===== config.mk =====
export PLATFORM = asap7
export DESIGN_NAME = wave_capture_mc
export DESIGN_NICKNAME = d
export VERILOG_FILES = /design/src/rtl/wave_pkg.sv /design/src/rtl/wave_trigger.sv /design/src/rtl/wave_capture_mc.sv
export SDC_FILE = /design/constraint.sdc
export NUM_CORES = 1
export LEC_CHECK = 0
export BUFFER_PORTS_ARGS = -buffer_cell BUFx2_ASAP7_75t_R
export CORE_MARGIN = 2
export CORE_UTILIZATION = 35
export CORNER = TC
export CTS_CLUSTER_SIZE = 25
export DETAILED_ROUTE_END_ITERATION = 6
export GPL_ROUTABILITY_DRIVEN = 0
export PLACE_DENSITY = 0.54
export SYNTH_ARGS = -nofsm -noshare
export SYNTH_HDL_FRONTEND = slang
export SYNTH_HIERARCHICAL = 1
export SYNTH_MINIMUM_KEEP_SIZE = 0
export SYNTH_SLANG_ARGS = --single-unit
export TNS_END_PERCENT = 5

===== constraint.sdc =====
# times in ps, capacitances in fF
create_clock -name clk -period 850 [get_ports clk]
set_input_delay 170 -clock clk [delete_from_list [all_inputs] [get_ports clk]]
set_output_delay 170 -clock clk [all_outputs]
set_load 0.5 [all_outputs]

===== src/rtl/wave_pkg.sv =====
// wave_pkg
//   Shared types and helpers for the multi-channel wave capture stage.
//   - wave_state_e : capture FSM states
//   - TRIG_*       : trigger mode encodings (3 is reserved and behaves as free-run)
//   - to_offset_bin: signed two's-complement -> offset-binary (MSB flip)
package wave_pkg;

    typedef enum logic [1:0] {
        ARMED     = 2'd0,
        CAPTURE   = 2'd1,
        WAIT_IDLE = 2'd2
    } wave_state_e;

    localparam logic [1:0] TRIG_RISE = 2'd0;
    localparam logic [1:0] TRIG_FALL = 2'd1;
    localparam logic [1:0] TRIG_FREE = 2'd2;

    // Flips bit (width-1) of a right-justified value; callers cast the
    // result back down to their own width.
    function automatic logic [31:0] to_offset_bin(input logic [31:0] msbs, input int width);
        return msbs ^ (32'd1 << (width - 1));
    endfunction

endpackage


===== src/rtl/wave_trigger.sv =====
// wave_trigger
//   Trigger detector for the capture FSM. Holds the previous sample of the
//   selected channel, a prev-valid flag, the signed edge comparator and the
//   auto-trigger timeout counter.
// Ports:
//   clk, reset   : clock, asynchronous active-high reset
//   armed        : FSM is in ARMED (first such cycle latches trig_* config)
//   rearm        : one-cycle pulse on WAIT_IDLE -> ARMED; forgets prev/config
//   strobe       : accepted sample strobe while ARMED
//   sample       : all channels, channel c at [c*SAMPLE_W +: SAMPLE_W]
//   trig_chan/trig_mode/trig_level : live trigger configuration
//   fire         : one-cycle, combinational; this strobe is the trigger
module wave_trigger
    import wave_pkg::*;
#(
    parameter int CHANNELS = 2,
    parameter int SAMPLE_W = 16,
    parameter int AUTO_TO  = 4096,
    parameter int CH_W     = 1
) (
    input  logic                         clk,
    input  logic                         reset,
    input  logic                         armed,
    input  logic                         rearm,
    input  logic                         strobe,
    input  logic [CHANNELS*SAMPLE_W-1:0] sample,
    input  logic [CH_W-1:0]              trig_chan,
    input  logic [1:0]                   trig_mode,
    input  logic signed [SAMPLE_W-1:0]   trig_level,
    output logic                         fire
);

    localparam int TO_W = (AUTO_TO > 0) ? $clog2(AUTO_TO + 1) : 1;

    logic                       cfg_valid_q, cfg_valid_d;
    logic [CH_W-1:0]            chan_q, chan_d;
    logic [1:0]                 mode_q, mode_d;
    logic signed [SAMPLE_W-1:0] level_q, level_d;
    logic signed [SAMPLE_W-1:0] prev_q, prev_d;
    logic                       prev_valid_q, prev_valid_d;
    logic [TO_W-1:0]            cnt_q, cnt_d;

    logic [CH_W-1:0]            chan;
    logic [1:0]                 mode;
    logic signed [SAMPLE_W-1:0] level;
    logic signed [SAMPLE_W-1:0] cur;
    logic                       edge_hit;
    logic                       timeout;

    always_comb begin
        // Until the first ARMED cycle has latched the config, the live inputs
        // are used, so a strobe landing in that very cycle sees the same values.
        chan  = cfg_valid_q ? chan_q  : trig_chan;
        mode  = cfg_valid_q ? mode_q  : trig_mode;
        level = cfg_valid_q ? level_q : trig_level;
        cur   = sample[chan*SAMPLE_W +: SAMPLE_W];

        case (mode)
            TRIG_RISE: edge_hit = prev_valid_q && (prev_q < level) && (level <= cur);
            TRIG_FALL: edge_hit = prev_valid_q && (prev_q >= level) && (level > cur);
            default:   edge_hit = 1'b1;
        endcase

        // The strobe that brings the count to AUTO_TO is itself the trigger.
        timeout = (AUTO_TO != 0) && ((int'(cnt_q) + 1) == AUTO_TO);
        fire    = strobe && (edge_hit || timeout);

        cfg_valid_d  = cfg_valid_q;
        chan_d       = chan_q;
        mode_d       = mode_q;
        level_d      = level_q;
        prev_d       = prev_q;
        prev_valid_d = prev_valid_q;
        cnt_d        = cnt_q;

        if (rearm) begin
            cfg_valid_d  = 1'b0;
            prev_valid_d = 1'b0;
            cnt_d        = '0;
        end else begin
            if (armed && !cfg_valid_q) begin
                cfg_valid_d = 1'b1;
                chan_d      = trig_chan;
                mode_d      = trig_mode;
                level_d     = trig_level;
            end
            if (strobe) begin
                prev_d       = cur;
                prev_valid_d = 1'b1;
                cnt_d        = cnt_q + TO_W'(1);
            end
        end
    end

    always_ff @(posedge clk or posedge reset) begin
        if (reset) begin
            cfg_valid_q  <= 1'b0;
            chan_q       <= '0;
            mode_q       <= '0;
            level_q      <= '0;
            prev_q       <= '0;
            prev_valid_q <= 1'b0;
            cnt_q        <= '0;
        end else begin
            cfg_valid_q  <= cfg_valid_d;
            chan_q       <= chan_d;
            mode_q       <= mode_d;
            level_q      <= level_d;
            prev_q       <= prev_d;
            prev_valid_q <= prev_valid_d;
            cnt_q        <= cnt_d;
        end
    end

endmodule


===== src/rtl/wave_capture_mc.sv =====
// wave_capture_mc
//   Triggered multi-channel capture into a ping-pong sample RAM. One frame of
//   2^DEPTH_LOG2 samples per channel goes into bank ~read_index; banks swap
//   only once the frame is complete and the display reports idle.
// Handshake: new_sample is a one-cycle strobe with no back-pressure. A strobe
//   is accepted only when the write serialiser is free; a strobe that arrives
//   while channels are still being written is dropped and sets sticky overrun
//   (strobes in WAIT_IDLE are ignored silently).
// Ports:
//   clk, reset         : clock, asynchronous active-high reset
//   new_sample, sample : input strobe and all channel samples
//   trig_chan/mode/level: trigger configuration, latched on ARMED entry
//   wave_display_idle  : display is not scanning
//   write_enable/address/sample : RAM write port, address {bank, chan, index}
//   read_index         : bank currently shown by the display
//   busy, overrun      : status
//   state_dbg          : current FSM state
module wave_capture_mc
    import wave_pkg::*;
#(
    parameter int CHANNELS   = 2,
    parameter int SAMPLE_W   = 16,
    parameter int DISP_W     = 8,
    parameter int DEPTH_LOG2 = 9,
    parameter int AUTO_TO    = 4096,
    localparam int CH_W      = (CHANNELS > 1) ? $clog2(CHANNELS) : 1,
    localparam int AW        = 1 + CH_W + DEPTH_LOG2
) (
    input  logic                         clk,
    input  logic                         reset,
    input  logic                         new_sample,
    input  logic [CHANNELS*SAMPLE_W-1:0] sample,
    input  logic [CH_W-1:0]              trig_chan,
    input  logic [1:0]                   trig_mode,
    input  logic signed [SAMPLE_W-1:0]   trig_level,
    input  logic                         wave_display_idle,
    output logic                         write_enable,
    output logic [AW-1:0]                write_address,
    output logic [DISP_W-1:0]            write_sample,
    output logic                         read_index,
    output logic                         busy,
    output logic                         overrun,
    output logic [1:0]                   state_dbg
);

    function automatic logic [DISP_W-1:0] conv(input logic [SAMPLE_W-1:0] s);
        return DISP_W'(to_offset_bin(32'(s[SAMPLE_W-1 -: DISP_W]), DISP_W));
    endfunction

    wave_state_e                  state_q, state_d;
    logic [DEPTH_LOG2-1:0]        index_q, index_d;
    logic [CH_W-1:0]              ser_ch_q, ser_ch_d;
    logic [CHANNELS*SAMPLE_W-1:0] lat_q, lat_d;
    logic                         we_q, we_d;
    logic [AW-1:0]                addr_q, addr_d;
    logic [DISP_W-1:0]            wdata_q, wdata_d;
    logic                         read_index_q, read_index_d;
    logic                         busy_q, busy_d;
    logic                         overrun_q, overrun_d;

    logic                  accept;
    logic                  trig_strobe;
    logic                  fire;
    logic                  rearm;
    logic                  start_write;
    logic                  last_ch;
    logic [CH_W-1:0]       nxt_ch;
    logic [DEPTH_LOG2-1:0] wr_index;

    wave_trigger #(
        .CHANNELS (CHANNELS),
        .SAMPLE_W (SAMPLE_W),
        .AUTO_TO  (AUTO_TO),
        .CH_W     (CH_W)
    ) u_trigger (
        .clk        (clk),
        .reset      (reset),
        .armed      (state_q == ARMED),
        .rearm      (rearm),
        .strobe     (trig_strobe),
        .sample     (sample),
        .trig_chan  (trig_chan),
        .trig_mode  (trig_mode),
        .trig_level (trig_level),
        .fire       (fire)
    );

    always_comb begin
        // write_enable doubles as "serialiser busy": it is high for exactly
        // the CHANNELS cycles following an accepted strobe.
        accept      = new_sample && !we_q && (state_q != WAIT_IDLE);
        trig_strobe = accept && (state_q == ARMED);
        last_ch     = (int'(ser_ch_q) == CHANNELS - 1);
        nxt_ch      = ser_ch_q + CH_W'(1);

        state_d      = state_q;
        index_d      = index_q;
        read_index_d = read_index_q;
        rearm        = 1'b0;
        start_write  = 1'b0;
        wr_index     = index_q;

        case (state_q)
            ARMED: begin
                if (fire) begin
                    start_write = 1'b1;
                    wr_index    = '0;
                    index_d     = '0;
                    state_d     = CAPTURE;
                end
            end
            CAPTURE: begin
                if (accept) begin
                    start_write = 1'b1;
                    wr_index    = index_q + DEPTH_LOG2'(1);
                    index_d     = wr_index;
                end
                // Last channel of the last index is on the write port now.
                if (we_q && last_ch && (&index_q)) begin
                    state_d = WAIT_IDLE;
                    index_d = '0;
                end
            end
            WAIT_IDLE: begin
                if (wave_display_idle) begin
                    read_index_d = ~read_index_q;
                    state_d      = ARMED;
                    rearm        = 1'b1;
                end
            end
            default: state_d = ARMED;
        endcase

        we_d     = 1'b0;
        ser_ch_d = ser_ch_q;
        lat_d    = lat_q;
        addr_d   = addr_q;
        wdata_d  = wdata_q;
        if (start_write) begin
            // Channel 0 goes straight from the input; the rest from the latch.
            we_d     = 1'b1;
            ser_ch_d = '0;
            lat_d    = sample;
            addr_d   = {~read_index_q, CH_W'(0), wr_index};
            wdata_d  = conv(sample[SAMPLE_W-1:0]);
        end else if (we_q && !last_ch) begin
            we_d     = 1'b1;
            ser_ch_d = nxt_ch;
            addr_d   = {~read_index_q, nxt_ch, index_q};
            wdata_d  = conv(lat_q[nxt_ch*SAMPLE_W +: SAMPLE_W]);
        end

        busy_d    = (state_d == CAPTURE) || we_d;
        overrun_d = overrun_q || (new_sample && we_q && (state_q != WAIT_IDLE));
    end

    always_ff @(posedge clk or posedge reset) begin
        if (reset) begin
            state_q      <= ARMED;
            index_q      <= '0;
            ser_ch_q     <= '0;
            lat_q        <= '0;
            we_q         <= 1'b0;
            addr_q       <= '0;
            wdata_q      <= '0;
            read_index_q <= 1'b0;
            busy_q       <= 1'b0;
            overrun_q    <= 1'b0;
        end else begin
            state_q      <= state_d;
            index_q      <= index_d;
            ser_ch_q     <= ser_ch_d;
            lat_q        <= lat_d;
            we_q         <= we_d;
            addr_q       <= addr_d;
            wdata_q      <= wdata_d;
            read_index_q <= read_index_d;
            busy_q       <= busy_d;
            overrun_q    <= overrun_d;
        end
    end

    assign write_enable  = we_q;
    assign write_address = addr_q;
    assign write_sample  = wdata_q;
    assign read_index    = read_index_q;
    assign busy          = busy_q;
    assign overrun       = overrun_q;
    assign state_dbg     = state_q;

endmodule

==> results of run 1 <==
-- flip-flops by register name, summed over array words and instances (netlist names), 2 cells and up --
signal,cells
u_trigger/cnt_q,13
write_sample,8
index_q,9
u_trigger/prev_q,16
lat_q,8
write_address,11
state_dbg,2
u_trigger/mode_q,2
u_trigger/level_q,16
-- synthesized netlist by cell type, types with 2 or more instances --
master / number
DFFASRHQNx1: 92
NAND2x1: 70
OA21x2: 66
INVx1: 46
AND3x1: 38
AO21x1: 29
AND2x2: 25
AOI21x1: 25
OR3x1: 23
NOR2x1: 21
XNOR2x2: 20
BUFx2: 16
OAI21x1: 16
OR2x2: 16
OA211x2: 12
OR4x1: 11
MAJx2: 8
XOR2x2: 8
BUFx3: 6
AO221x1: 5
OA22x2: 5
AO32x1: 4
OAI22x1: 4
OR5x1: 4
AO211x2: 3
AO21x2: 2
AO22x1: 2
AO31x2: 2
AO33x2: 2
AOI211x1: 2
AOI22x1: 2
BUFx12f: 2
INVx3: 2
NAND2x2: 2
NOR3x1: 2
TIEHIx1: 2
-- kinds of logic (layout without fill, tap and decap cells) --
group,count (synthesis),in the layout,synth area share (%)
AND/OR/NAND/NOR,215,215,22.7
AO/OA/AOI/OAI,184,184,24.6
flip-flops,92,92,40.6
buffers and inverters,75,147,5.47
XOR/XNOR,28,28,5.23
adder cells (fa/ha/maj),8,8,1.22
other,2,92,0.102
-- layout make-up --
cell class              instances  area share [%]
inverters                      49            2.26
clock inverters                 7            1.27
multi-input cells             435            46.7
clock buffers                   9           0.930
tie cells                      92            4.07
flip-flops and latches         92            35.3
repair buffers                 82            6.10
well taps                     114            3.36
-- stage by stage --
step / utilization [%] / setup slack [ps] / hold slack (ps)
floorplan: - / 181 / 55.2
global placement: 40.4 / 65.3 / 57.5
detailed placement: 40.4 / 53.4 / 57.8
CTS: 41.3 / 94.7 / 56.7
global route: 41.3 / 63.8 / 57.6
finish: 41.3 / 87.1 / 56.1
-- layout by cell type, fill, tap and decap left out, types with 9 or more instances in the layout --
cell,count
DFFASRHQNx1,92
TIEHIx1,92
BUFx2,79
NAND2x1,70
OA21x2,66
INVx1,45
AND3x1,38
AO21x1,29
AND2x2,25
AOI21x1,25
OR3x1,23
NOR2x1,21
XNOR2x2,20
OR2x2,16
OAI21x1,16
OA211x2,12
OR4x1,11
BUFx4,9
-- routing by layer --
metal	global-route usage [%]	routed length [um]	vias to the layer above
M6	0	0	0
M3	10.7	861	291
M4	2.06	157	58
M2	14.5	819	3475
M1	-	-	2315
M7	0	0	-
M5	2.17	78	0
-- worst min-delay path by stage --
stage | slack [ps] | endpoint
6_report | 56 | write_address[3]
5_1_grt | 58 | write_address[3]
4_1_cts | 57 | write_address[3]
3_5_place_dp | 58 | write_address[4]
3_3_place_gp | 57 | write_address[4]
2_1_floorplan | 55 | write_address[4]
-- power groups by stage --
stage                     Clock (mW)  Sequential [mW]  Combinational (mW)
final                         0.0786            0.231               0.301
after global routing          0.0850            0.234               0.317
after CTS                     0.0805            0.231               0.302
after detailed placement           0            0.235               0.301
after global placement             0            0.235               0.300
after floorplan                    0            0.226               0.270
==> results.json, run 1 <==
{
  "crit_path_start_kind": "register",
  "seq_power_share_pct": 37.8,
  "netlist_instances": 604,
  "total_power_mw": 0.610,
  "cp-endpoint": "write_sample[5]",
  "grt_pass1_vias": 5565,
  "cts.clk_slew.worst_paths_ps": 33,
  "r2r_cells": 16,
  "synth_top_area_cell": "DFFASRHQNx1",
  "finalClockSkew_ps": 6.26,
  "cts_tree": "done",
  "postCtsSetupRepairBufs": 0,
  "hp-start": "write_address[3]",
  "ys_top_cells_by_area": "DFFASRHQNx1 (41%), OA21x2 (7.9%), NAND2x1 (7.1%), AND3x1 (3.9%), XNOR2x2 (3.7%)",
  "fillers": 1244,
  "synth_top_area_share_pct": 40.6,
  "ant_nets": 0,
  "syn_area_per_cell_sq_um": 0.142,
  "cts.sinks": 92,
  "ys_warn_count": 33,
  "grt_use_total_pct": 5.97,
  "tns_ps": 0,
  "die_area_sq_um": 386,
  "end_kind": "register",
  "fin_crit_ps": 763,
  "critPathSlowestCell": "DFFASRHQNx1",
  "worst_pin_slew_ps": 258,
  "post_drt_wl_per_cell_um": 2.18,
  "cp.depth": 16,
  "nNetsFinal": 816,
  "ir_drop_uv": 2040,
  "max_freq_mhz": 1310,
  "ys_types": 45,
  "multi_input_area_sq_um": 46.1,
  "ctsHoldBuffers": 0,
  "dp_cells": 864,
  "p_per_area_mw_per_mm2": 6180,
  "crit_start": "u_trigger/cfg_valid_q",
  "firstDrtPassIters": 3,
  "numPortBuffers": 79,
  "ys_seq_elements": 92,
  "die_h_um": 19.7,
  "core_area_sq_um": 239,
  "vias": 6139,
  "crit_path_max_incr_delay_ps": 88,
  "p_sw_mw": 0.237,
  "path_buf_inv": 2,
  "clk_path_buf_depth": 2,
  "arrival_ps": 810,
  "cts_made_buffers": 9,
  "p_sw_share_pct": 38.8,
  "max_slew_margin_pct": 19.4,
  "post-route-period-util_pct": 89.8,
  "ys.flop_type": "DFFASRHQNx1",
  "row_count": 57,
  "maxCapViolCount": 0,
  "die_w_um": 19.7,
  "drv_slew": 0,
  "r2r-start": "u_trigger/cfg_valid_q",
  "clock_power_share_pct": 12.9,
  "worstPathRequired_ps": 897,
  "wl_mm": 1.92,
  "cts_resized": 0,
  "stdcell_area_sq_um": 98.8,
  "placed_area_sq_um": 96.6,
  "cts_root_buf": "BUFx4",
  "yosysSeqAreaShare_pct": 40.6,
  "r2r-end": "write_sample[5]",
  "ff_latch_area_sq_um": 34.9,
  "drc": 0,
  "grt_overflow": 0,
  "hold_viol_final": 0,
  "path_delay_family": "simple AND/OR/NAND/NOR gates",
  "netlist_area_sq_um": 85.8,
  "final_cells": 880,
  "reg2reg_slack_ps": 87,
  "area_delta_synth_final_pct": 15.1,
  "drive_gt1_share_pct": 36.0,
  "synthArstFlopShare_pct": 100,
  "status": "finished clean",
  "crit_chain": "INVx3, NAND2x2, NAND2x1, AO21x1, XNOR2x2, OR4x1, AO21x1, AND5x1, AO31x2, OA31x2, AND2x2, AO21x2, NAND2x2, BUFx3, NOR2x1, AOI21x1",
  "htree_levels": 3,
  "io_pins": 80,
  "clkLatencyLatePin_ps": 69,
  "worst-path-max-fanout": 42,
  "p_comb_share_pct": 49.3,
  "start_util_pct": 35.8,
  "drtIter0Drc": 194,
  "grt_pass1_wl_mm": 2.99,
  "dp_hpwl_mm": 1.46,
  "drt-vias-per-instance": 6.98,
  "p_leak_nw": 65.0,
  "finalSetupViolCount": 0,
  "grt_start_max_net_pins": 51,
  "hold_depth": 1,
  "p_int_mw": 0.373,
  "n_antenna_cell": 0,
  "hp-class": "reg2reg",
  "rsz0062_at_grt": "false",
  "crit_type": "reg2reg"
}
Power figures use the tool's default switching activity.
==> run 2, diff against run 1 <==
--- a/config.mk
+++ b/config.mk
@@ -6,6 +6,7 @@
 export NUM_CORES = 1
 export LEC_CHECK = 0
 export BUFFER_PORTS_ARGS = -buffer_cell BUFx2_ASAP7_75t_R
+export CORE_ASPECT_RATIO = 1.5
 export CORE_MARGIN = 2
 export CORE_UTILIZATION = 35
 export CORNER = TC
==> run 2 against run 1 <==
- first-iteration DRC count is 25% lower
- worst setup slack better by 22 ps
- via count is 1.5% lower
- cell count is 3.2% higher
- die area is 0.67% higher
- sequential share of layout area is 0.27 points lower
- critical path type unchanged
==> results.json, run 2 (synthesis gave the netlist of run 1 again) <==
{
  "hold_depth": 1,
  "final_cells": 908,
  "final_cell_mix": "DFFASRHQNx1 (92), TIEHIx1 (92), BUFx2 (79)",
  "postCtsSetupRepairBufs": 0,
  "clock_power_share_pct": 13.1,
  "worstPathRequired_ps": 901,
  "rsz0062_at_grt": "false",
  "post_drt_wl_per_cell_um": 2.16,
  "cts_root_buf": "BUFx4",
  "clkLatencyLatePin_ps": 70,
  "finalSetupViolCount": 0,
  "arrival_ps": 791,
  "dp_cells": 892,
  "drtIter0Drc": 145,
  "cts.clk_slew.worst_paths_ps": 32,
  "fin_crit_ps": 741,
  "finalClockSkew_ps": 6.78,
  "ant_nets": 0,
  "dp_hpwl_mm": 1.52,
  "holdPathEnd": "write_address[4]",
  "clk_path_buf_depth": 2,
  "worst_pin_slew_ps": 263,
  "max_freq_mhz": 1350,
  "hp-class": "reg2reg",
  "p_comb_share_pct": 49.1,
  "nNetsFinal": 818,
  "grt_pass1_wl_mm": 3.08,
  "die_h_um": 23.2,
  "io_pins": 80,
  "tns_ps": 0,
  "htree_levels": 3,
  "crit_path_start_kind": "register",
  "hold_viol_final": 0,
  "area_delta_synth_final_pct": 16.0,
  "end_kind": "register",
  "wl_mm": 1.96,
  "start_util_pct": 35.8,
  "multi_input_area_sq_um": 46.1,
  "drive_gt1_share_pct": 36.2,
  "seq_power_share_pct": 37.7,
  "ir_drop_uv": 1190,
  "p_sw_share_pct": 38.2,
  "r2r-end": "write_sample[7]",
  "core_area_sq_um": 240,
  "cts_tree": "done",
  "n_antenna_cell": 0,
  "hp-start": "write_address[4]",
  "p_sw_mw": 0.235,
  "grt_overflow": 0,
  "r2r_cells": 16,
  "ff_latch_area_sq_um": 34.9,
  "cts_resized": 0,
  "drc": 0,
  "drt-vias-per-instance": 6.66,
  "grt_start_max_net_pins": 51,
  "grt_pass1_vias": 5813,
  "grt_use_total_pct": 6.15,
  "r2r-start": "u_trigger/cfg_valid_q",
  "maxCapViolCount": 0,
  "ctsHoldBuffers": 0,
  "max_slew_margin_pct": 17.8,
  "die_area_sq_um": 389,
  "fillers": 1266,
  "vias": 6049,
  "post-route-period-util_pct": 87.1,
  "worst-path-max-fanout": 37,
  "cts_made_buffers": 9,
  "cts.sinks": 92,
  "p_per_area_mw_per_mm2": 6170,
  "reg_top3": "u_trigger/level_q x16, u_trigger/prev_q x16, u_trigger/cnt_q x13",
  "status": "finished clean",
  "drv_slew": 0,
  "numPortBuffers": 79,
  "die_w_um": 16.8,
  "p_leak_nw": 65.5,
  "stdcell_area_sq_um": 99.6,
  "crit_type": "reg2reg",
  "placed_area_sq_um": 97.6,
  "reg2reg_slack_ps": 109,
  "row_count": 70,
  "firstDrtPassIters": 4,
  "p_int_mw": 0.379
}
[run 2: cell types whose count changed in the layout (fill, tap and decap cells not counted), sizes merged]
cell	delta
CKINVDC	-1
BUF	+4
INV	-1
[run 2: worst max-delay path: stages (launching register included)]
cell and delay [ps]:
DFFASRHQNx1 91, INVx3 52, NAND2x2 42, NAND2x1 77, AO21x1 51, XNOR2x2 42, OR4x1 46, AO21x1 31
NAND3x1 21, AO31x2 26, OA31x2 30, AND2x2 21, AO21x2 23, NAND2x2 12, BUFx3 51, OA211x2 70
AOI21x1 14
[run 2: layer usage]
layer / global-route usage (%) / wire [um] / share of wire, % / vias to the layer above
M6: 0 / 0 / 0 / 0
M1: - / - / - / 2319
M5: 2.30 / 81 / 4.1 / 0
M7: 0 / 0 / 0 / -
M4: 1.85 / 133 / 6.8 / 55
M3: 13.1 / 1020 / 52 / 246
M2: 12.6 / 731 / 37 / 3429
[run 2: per-stage QoR]
stage	total power, mW	utilization (%)	hold slack, ps	setup WS [ps]
6_report	0.614	41.5	56.9	109
5_1_grt	0.639	41.5	59.2	88.4
4_1_cts	0.618	41.5	57.0	116
3_5_place_dp	0.538	40.7	58.4	98.2
3_3_place_gp	0.536	40.7	58.0	111
2_1_floorplan	0.495	-	55.2	181
[run 2: worst max-delay path by stage]
stage / cells past startpoint / endpoint / slack [ps] / start
3_3_place_gp: 17 / write_sample[7] / 111 / trig_chan
2_1_floorplan: 19 / write_address[2] / 181 / trig_chan
3_5_place_dp: 17 / write_sample[7] / 98 / trig_chan
6_report: 16 / write_sample[7] / 109 / u_trigger/cfg_valid_q
5_1_grt: 16 / write_sample[7] / 88 / u_trigger/cfg_valid_q
4_1_cts: 16 / write_sample[7] / 116 / u_trigger/cfg_valid_q
[run 2: power groups by stage]
stage	registers [mW]	clock network, mW	logic [mW]
after floorplan	0.226	0	0.270
after global placement	0.235	0	0.300
after detailed placement	0.236	0	0.302
after CTS	0.232	0.0825	0.303
after global routing	0.236	0.0861	0.317
final	0.232	0.0807	0.302
[run 2: layout make-up]
type	instances	share of cell area [%]
Multi-Input combinational cell	435	46.3
Sequential cell	92	35.0
Timing Repair Buffer	84	6.22
Tap cell	140	4.10
Tie cell	92	4.04
Inverter	49	2.24
Clock buffer	11	1.30
Clock inverter	5	0.718
==> run 3, diff against run 2 <==
--- a/config.mk
+++ b/config.mk
@@ -13,7 +13,6 @@
 export CTS_CLUSTER_SIZE = 25
 export DETAILED_ROUTE_END_ITERATION = 6
 export GPL_ROUTABILITY_DRIVEN = 0
-export PLACE_DENSITY = 0.54
 export SYNTH_ARGS = -nofsm -noshare
 export SYNTH_HDL_FRONTEND = slang
 export SYNTH_HIERARCHICAL = 1
==> constraint.sdc (replaced) <==
# times in ps, capacitances in fF
create_clock -name clk -period 815 [get_ports clk]
set_input_delay 163 -clock clk [delete_from_list [all_inputs] [get_ports clk]]
set_output_delay 163 -clock clk [all_outputs]
set_load 0.5 [all_outputs]
==> run 3 against run 2 <==
- critical path type unchanged
- worst setup slack worse by 10 ps
- total power up 3.1%
- core utilization down 0.19 points
- sequential cell count unchanged
- global-route usage down 0.17 points
- first-iteration DRC count down 2.1%
- clock-buffer cell count up 1
- wire length down 2.1%
- sequential power up 4%
==> results.json, run 3 (synthesis gave the netlist of run 1 again) <==
{
  "status": "finished clean",
  "fillers": 1286,
  "crit_path_start_kind": "register",
  "vias": 6027,
  "rsz0062_at_grt": "false",
  "p_leak_nw": 65.2,
  "start_util_pct": 35.8,
  "p_int_mw": 0.397,
  "n_antenna_cell": 0,
  "post-route-period-util_pct": 87.8,
  "max_slew_margin_pct": 17.8,
  "wl_mm": 1.92,
  "drc": 0,
  "multi_input_area_sq_um": 46.1,
  "cts_resized": 0,
  "crit_path_max_incr_delay_ps": 85,
  "maxCapViolCount": 0,
  "cts.sinks": 92,
  "finalClockSkew_ps": 5.26,
  "area_delta_synth_final_pct": 15.5,
  "seq_power_share_pct": 38.2,
  "die_area_sq_um": 389,
  "crit_chain": "INVx3, NAND2x2, NAND2x1, AO21x1, XNOR2x2, OR4x1, AO21x1, NAND3x1, AO31x2, OA31x2, AND2x2, AO21x2, NAND2x2, BUFx3, OA211x2, AOI21x1",
  "io_pins": 80,
  "firstDrtPassIters": 4,
  "drt-vias-per-instance": 6.66,
  "ant_nets": 0,
  "post_drt_wl_per_cell_um": 2.12,
  "tns_ps": 0,
  "drive_gt1_share_pct": 35.9,
  "final_cells": 905,
  "arrival_ps": 766,
  "reg_top3": "u_trigger/level_q x16, u_trigger/prev_q x16, u_trigger/cnt_q x13",
  "crit_type": "reg2reg",
  "postCtsSetupRepairBufs": 0,
  "p_per_area_mw_per_mm2": 6390,
  "worst-path-max-fanout": 37,
  "placed_area_sq_um": 97.6,
  "finalSetupViolCount": 0,
  "dp_cells": 892,
  "clock_power_share_pct": 12.2,
  "worst_pin_slew_ps": 263,
  "drv_slew": 0,
  "row_count": 70,
  "htree_levels": 3,
  "stdcell_area_sq_um": 99.1,
  "p_sw_share_pct": 37.3,
  "worstPathRequired_ps": 865,
  "grt_overflow": 0,
  "nNetsFinal": 818,
  "grt_use_total_pct": 5.97,
  "p_sw_mw": 0.236,
  "cts_tree": "done",
  "clkLatencyLatePin_ps": 68,
  "die_w_um": 16.8,
  "final_cell_mix": "DFFASRHQNx1 (92), TIEHIx1 (92), BUFx2 (79)",
  "numPortBuffers": 79,
  "cts_made_buffers": 9,
  "max_freq_mhz": 1400,
  "cts_root_buf": "BUFx4",
  "hp-class": "reg2reg",
  "clk_path_buf_depth": 2,
  "hold_viol_final": 0,
  "setup_slack_ps": 99.2,
  "cts.clk_slew.worst_paths_ps": 26,
  "grt_start_max_net_pins": 51,
  "place_ws_ps": 72.4,
  "drtIter0Drc": 142,
  "ir_drop_uv": 1300,
  "end_kind": "register",
  "grt_pass1_wl_mm": 2.98,
  "p_comb_share_pct": 49.6,
  "die_h_um": 23.2,
  "ff_latch_area_sq_um": 34.9,
  "core_area_sq_um": 240,
  "grt_pass1_vias": 5609,
  "fin_crit_ps": 716,
  "dp_hpwl_mm": 1.47,
  "ctsHoldBuffers": 0,
  "critPathSlowestCell": "DFFASRHQNx1"
}
## run 3: cell types whose count changed in the layout (fill, tap and decap cells not counted), sizes merged
cell     before  now
CKINVDC       1    0
INV          53   50
BUF          95   96
## run 3: worst max-delay path, delay by kind of cell (launching register included)
family | cells | cell delay (ps)
and+or+nand+nor | 6 | 210
xor gates and xnor gates | 1 | 42
buffers and inverters | 2 | 97
AOI/OAI and AO/OA | 7 | 243
DFF | 1 | 85
## run 3: layer usage
metal | vias up | wire length, um | GRT usage [%]
M1 | 2316 | - | -
M2 | 3406 | 715 | 12.2
M3 | 243 | 975 | 12.5
M4 | 62 | 141 | 1.95
M5 | 0 | 89 | 2.38
M6 | 0 | 0 | 0
M7 | - | 0 | 0
## run 3: worst paths after layout
| kind | from | to | slack (ps) | cells after the start |
|---|---|---|---|---|
| max in group asynchronous | reset | u_trigger/prev_q[9] | 614 | 2 |
| min in group asynchronous | reset | busy | 129 | 3 |
| max | u_trigger/cfg_valid_q | write_sample[7] | 99 | 16 |
| max reg2reg | u_trigger/cfg_valid_q | write_sample[7] | 99 | 16 |
| min reg2reg | write_address[4] | write_address[4] | 57 | 1 |
| min | write_address[4] | write_address[4] | 57 | 1 |
## run 3: layout make-up
| class | count | share of cell area [%] |
|---|---|---|
| clock buffer | 12 | 1.49 |
| multi-input combinational | 435 | 46.6 |
| sequential | 92 | 35.2 |
| timing repair buffer | 84 | 6.25 |
| clock inverter | 1 | 0.0883 |
| tap | 140 | 4.12 |
| inverter | 49 | 2.25 |
| tie | 92 | 4.06 |
## run 3: through the flow
| step | hold slack [ps] | total power, mW | utilization (%) |
|---|---|---|---|
| after floorplan | 55.2 | 0.516 | - |
| after global placement | 57.7 | 0.559 | 40.7 |
| after detailed placement | 57.5 | 0.560 | 40.7 |
| after CTS | 56.6 | 0.637 | 41.3 |
| after global routing | 59.2 | 0.658 | 41.3 |
| final | 56.5 | 0.633 | 41.3 |
## run 3: power by group through the flow
stage | clock (mW) | combinational, mW | sequential, mW
after floorplan | 0 | 0.281 | 0.235
final | 0.0775 | 0.314 | 0.242
after CTS | 0.0796 | 0.316 | 0.242
after global placement | 0 | 0.313 | 0.245
after global routing | 0.0826 | 0.330 | 0.245
after detailed placement | 0 | 0.315 | 0.245
